==> src/rtl/sop_seq_ctrl.sv <==
// Sequential 4-term sum-of-products engine: one shared multiplier and one
// accumulator walk the captured terms, then the sum is held until accepted.
module sop_seq_ctrl #(
  parameter int WIDTH = 4
) (
  input  logic                 clk,
  input  logic                 rst,
  input  logic                 start,
  input  logic [4*WIDTH-1:0]   d_in,
  input  logic [4*WIDTH-1:0]   c_in,
  input  logic                 out_ready,
  output logic                 busy,
  output logic                 out_valid,
  output logic [2*WIDTH+1:0]   result,
  output logic [15:0]          op_count
);

  localparam int PROD_W = 2 * WIDTH;
  localparam int ACC_W  = 2 * WIDTH + 2;

  typedef enum logic [1:0] {
    IDLE = 2'd0,
    MAC  = 2'd1,
    DONE = 2'd2
  } state_t;

  state_t             state;
  state_t             state_next;

  logic [4*WIDTH-1:0] d_reg;
  logic [4*WIDTH-1:0] c_reg;
  logic [1:0]         idx;
  logic [ACC_W-1:0]   acc;

  logic [WIDTH-1:0]   d_sel;
  logic [WIDTH-1:0]   c_sel;
  logic [PROD_W-1:0]  prod;
  logic [ACC_W-1:0]   acc_sum;

  logic               capture;
  logic               mac_step;
  logic               accept;

  // Shared datapath: select the current term pair, multiply, accumulate.
  // Two guard bits on the accumulator cover four worst-case products.
  assign d_sel   = d_reg[int'(idx)*WIDTH +: WIDTH];
  assign c_sel   = c_reg[int'(idx)*WIDTH +: WIDTH];
  assign prod    = PROD_W'(d_sel) * PROD_W'(c_sel);
  assign acc_sum = acc + ACC_W'(prod);

  // NOTE: every signal written here gets a default first, so no path through
  // the case leaves one unassigned and no latch is inferred.
  always_comb begin
    state_next = state;
    capture    = 1'b0;
    mac_step   = 1'b0;
    accept     = 1'b0;
    unique case (state)
      IDLE: begin
        if (start) begin
          capture    = 1'b1;
          state_next = MAC;
        end
      end
      MAC: begin
        mac_step = 1'b1;
        if (idx == 2'd3) begin
          state_next = DONE;
        end
      end
      DONE: begin
        if (out_ready) begin
          accept     = 1'b1;
          state_next = IDLE;
        end
      end
      default: begin
        state_next = IDLE;
      end
    endcase
  end

  // busy and out_valid are registered from the next state, so they change on
  // the same edge as the state and never see start combinationally.
  // NOTE: all state here uses non-blocking assignments so every register
  // samples pre-edge values regardless of statement order.
  always_ff @(posedge clk) begin
    if (rst) begin
      state     <= IDLE;
      busy      <= 1'b0;
      out_valid <= 1'b0;
      result    <= '0;
      op_count  <= '0;
      acc       <= '0;
      idx       <= '0;
      d_reg     <= '0;
      c_reg     <= '0;
    end else begin
      state     <= state_next;
      busy      <= (state_next != IDLE);
      out_valid <= (state_next == DONE);

      if (capture) begin
        d_reg <= d_in;
        c_reg <= c_in;
        acc   <= '0;
        idx   <= '0;
      end

      if (mac_step) begin
        acc <= acc_sum;
        idx <= idx + 2'd1;
        // The last term lands straight in result so it is valid with out_valid.
        if (idx == 2'd3) begin
          result <= acc_sum;
        end
      end

      if (accept) begin
        op_count <= op_count + 16'd1;
      end
    end
  end

endmodule

==> config.mk <==
export PLATFORM = asap7
export DESIGN_NAME = sop_seq_ctrl
export DESIGN_NICKNAME = d
export VERILOG_FILES = /design/src/rtl/sop_seq_ctrl.sv
export SDC_FILE = /design/constraint.sdc
export NUM_CORES = 1
export LEC_CHECK = 0
export ABC_AREA = 1
export BUFFER_PORTS_ARGS = -buffer_cell BUFx2_ASAP7_75t_R
export CAP_MARGIN = 20
export CORE_MARGIN = 1.5
export CORE_UTILIZATION = 30
export CORNER = TC
export CTS_CLUSTER_DIAMETER = 8
export DETAILED_ROUTE_END_ITERATION = 7
export PLACE_DENSITY_LB_ADDON = 0.25
export SETUP_SLACK_MARGIN = 40.0
export SLEW_MARGIN = 15
export SYNTH_ARGS = -nofsm -noshare
export SYNTH_HDL_FRONTEND = slang
export SYNTH_SLANG_ARGS = --single-unit
==> constraint.sdc <==
# times in ps, capacitances in fF
create_clock -name clk -period 820 [get_ports clk]
set_clock_uncertainty 20 [all_clocks]
set_input_delay 123 -clock clk [delete_from_list [all_inputs] [get_ports clk]]
set_output_delay 123 -clock clk [all_outputs]
set_load 2 [all_outputs]
==> flow_summary.yaml <==
die:
  core_sq_um: 217
  fp-row-count: 54
  initial_core_util: 0.307
  dieArea_sq_um: 321
  ios: 64
  die_h_um: 17.9
  die_w_um: 17.9
yosys:
  syn_area_sq_um: 66.8
  synth.top_cell.area_share: 0.319
  synth.distinct_cells: 40
  ys_warn_count: 1
  synth_area_per_cell_sq_um: 0.122
  syn_nets: 593
  ys_seq_area_frac: 0.319
  synth_most_common_cell: "NOR2x1"
  synth_seq_cells: 73
  ys_top_cells_by_count: "NOR2x1 (101), DFFHQNx1 (73), INVx1 (68)"
  synth_ff_type: "DFFHQNx1"
  synth_area_leaders: "DFFHQNx1 (32%), NOR2x1 (13%), AO21x1 (7.5%)"
  synthArstFlopShare: 0
  synth_cells: 549
  synth_top_cell_by_area: "DFFHQNx1"
sta:
  worstMarginPinSlew_ps: 230
  report.final.slew_viol_count: 0
  timing.hold.ws_ps: 44.5
  maxSlewHeadroom: 0.280
  fin_crit_ps: 707
  finalSetupViolations: 0
  tns_ps: 0
  grt_setup_unrepaired: "no"
  hold_violations: 0
  layout_worst_path_cycle_share: 0.862
  worst_slack_ps: 113
  fmax_mhz: 1410
cts:
  cts_buffer_depth: 2
  cts.htree.levels: 3
  root_buffer: "BUFx4"
  cts_sinks: 73
  clkTransAtPathRegs_ps: 28
  cts_tree: "built"
  clock_latency_ps: 65
  cts_setup_buffers: 0
  cts_buffers: 9
  postCtsResizedCells: 0
  cts_hold_buf: 0
detailed_routing:
  drc_errors: 0
  vias: 4315
  initialDrtViolationCount: 70
  routedWlPerCell_um: 1.74
  via_per_inst: 6.02
  ant_nets: 0
  wl_m4_um: 73
  drt-m2-wl_um: 540
  firstDrtPassIters: 3
  wl_m3_um: 592
  wl_mm: 1.25
grt:
  grt_usage: 0.0495
  grt_pass1_wl_mm: 2.07
  grt_max_degree: 66
  grt-ovfl-total: 0
  grt_pass1_vias: 4278
placement:
  dp_slack_ps: 111
  placed_area_sq_um: 72.3
  dpl.hpwl_um: 978
  gp_congestion: 0.536
  port_buffers: 63
power_and_ir_drop:
  finalPower_mw: 0.233
  p_leak_nw: 70.0
  vdd_drop_max_v: 0.000838
  power.density_mw_per_mm2: 3140
worst_setup_path:
  start_kind: "flip-flop"
  path_max_fanout: 11
  worstSetupPathType: "flip-flop to flip-flop"
  critical_path_arrival_ps: 738
  required_ps: 851
  cp-end-kind: "flip-flop"
finish:
  drive_above_1_share: 0.322
  nFillCells: 1077
  n_antenna_cell: 0
  synthToLayoutAreaGrowth_pct: 11.3
  layout.nets: 648
  fin_area_sq_um: 74.4
status:
  outcome: "finished, final reports clean"
flow_run:
  maxCapViolCount: 0
hold_path:
  hold_class: "flip-flop to flip-flop"
-- worst paths after layout --
kind / from / end / slack [ps] / cells after the start
hold / removal: op_count[8] / op_count[8] / 45 / 2
hold reg to reg: op_count[8] / op_count[8] / 45 / 2
setup / recovery: idx[1] / result[8] / 113 / 19
setup reg to reg: idx[1] / result[8] / 113 / 19
-- logic make-up (layout without fill, tap and decap cells) --
kind of cell,count (synthesis),in the layout,synth area share
AND/OR/NAND/NOR,229,229,0.329
AO/OA/AOI/OAI,129,129,0.203
buffers and inverters,95,155,0.0893
flip-flops,73,73,0.319
XOR/XNOR,15,15,0.0362
adder cells (fa/ha/maj),8,8,0.0244
-- layer usage --
| metal | GRT usage | share of wire |
|---|---|---|
| M2 | 0.113 | 0.43 |
| M3 | 0.0961 | 0.48 |
| M4 | 0.0174 | 0.059 |
| M5 | 0.0143 | 0.031 |
| M6 | 0 | 0 |
| M7 | 0 | 0 |
-- placed cells by master (no fill, tap or decap), drive strengths merged --
cell type	count
OAI22	6
OA21	12
OR3	1
AND2	54
AO21	59
AOI21	17
OR5	2
FA	8
XNOR2	3
NOR2	111
AND4	1
AO22	1
AND3	14
OR4	3
AO32	2
OA211	5
NAND2	35
INV	77
DFFHQN	73
BUF	78
XOR2	12
AOI22	1
NAND3	4
OAI21	24
NOR3	2
AOI211	2
OR2	2
-- critical path, stage by stage, from the launching register on --
cell and delay [ps]:
DFFHQNx1 106, INVx2 56, OAI21x1 28, NOR2x1 17
NOR2x1 20, NAND2x1 19, XOR2x2 32, XOR2x2 36
FAx1 38, INVx1 17, FAx1 92, FAx1 42
INVx1 21, OA211x2 35, NOR2x1 14, AND2x2 22
AO22x2 27, AND2x4 22, NOR2x1 10, AOI21x1 12
-- where the power goes --
group | switching, mW | internal, mW
clock network | 0.0415 | 0.0417
registers | 0.00329 | 0.109
logic | 0.0214 | 0.0160
total | 0.0661 | 0.167
-- cell type report --
cell class                      count  area, sq um  area share
Sequential cell                    73         21.3       0.286
Clock inverter                      4        0.365     0.00490
Clock buffer                       12         1.68      0.0225
Multi-Input combinational cell    381         39.6       0.532
Inverter                           73         3.47      0.0467
Tap cell                          108         3.15      0.0424
Timing Repair Buffer               66         4.86      0.0653
-- per-stage QoR --
stage                      util  instances
after floorplan               -        549
after global routing      0.342        717
after global placement    0.333        701
after CTS                 0.342        717
final                     0.342        717
after detailed placement  0.333        701
Note: power is estimated with default switching activity, not from simulation.
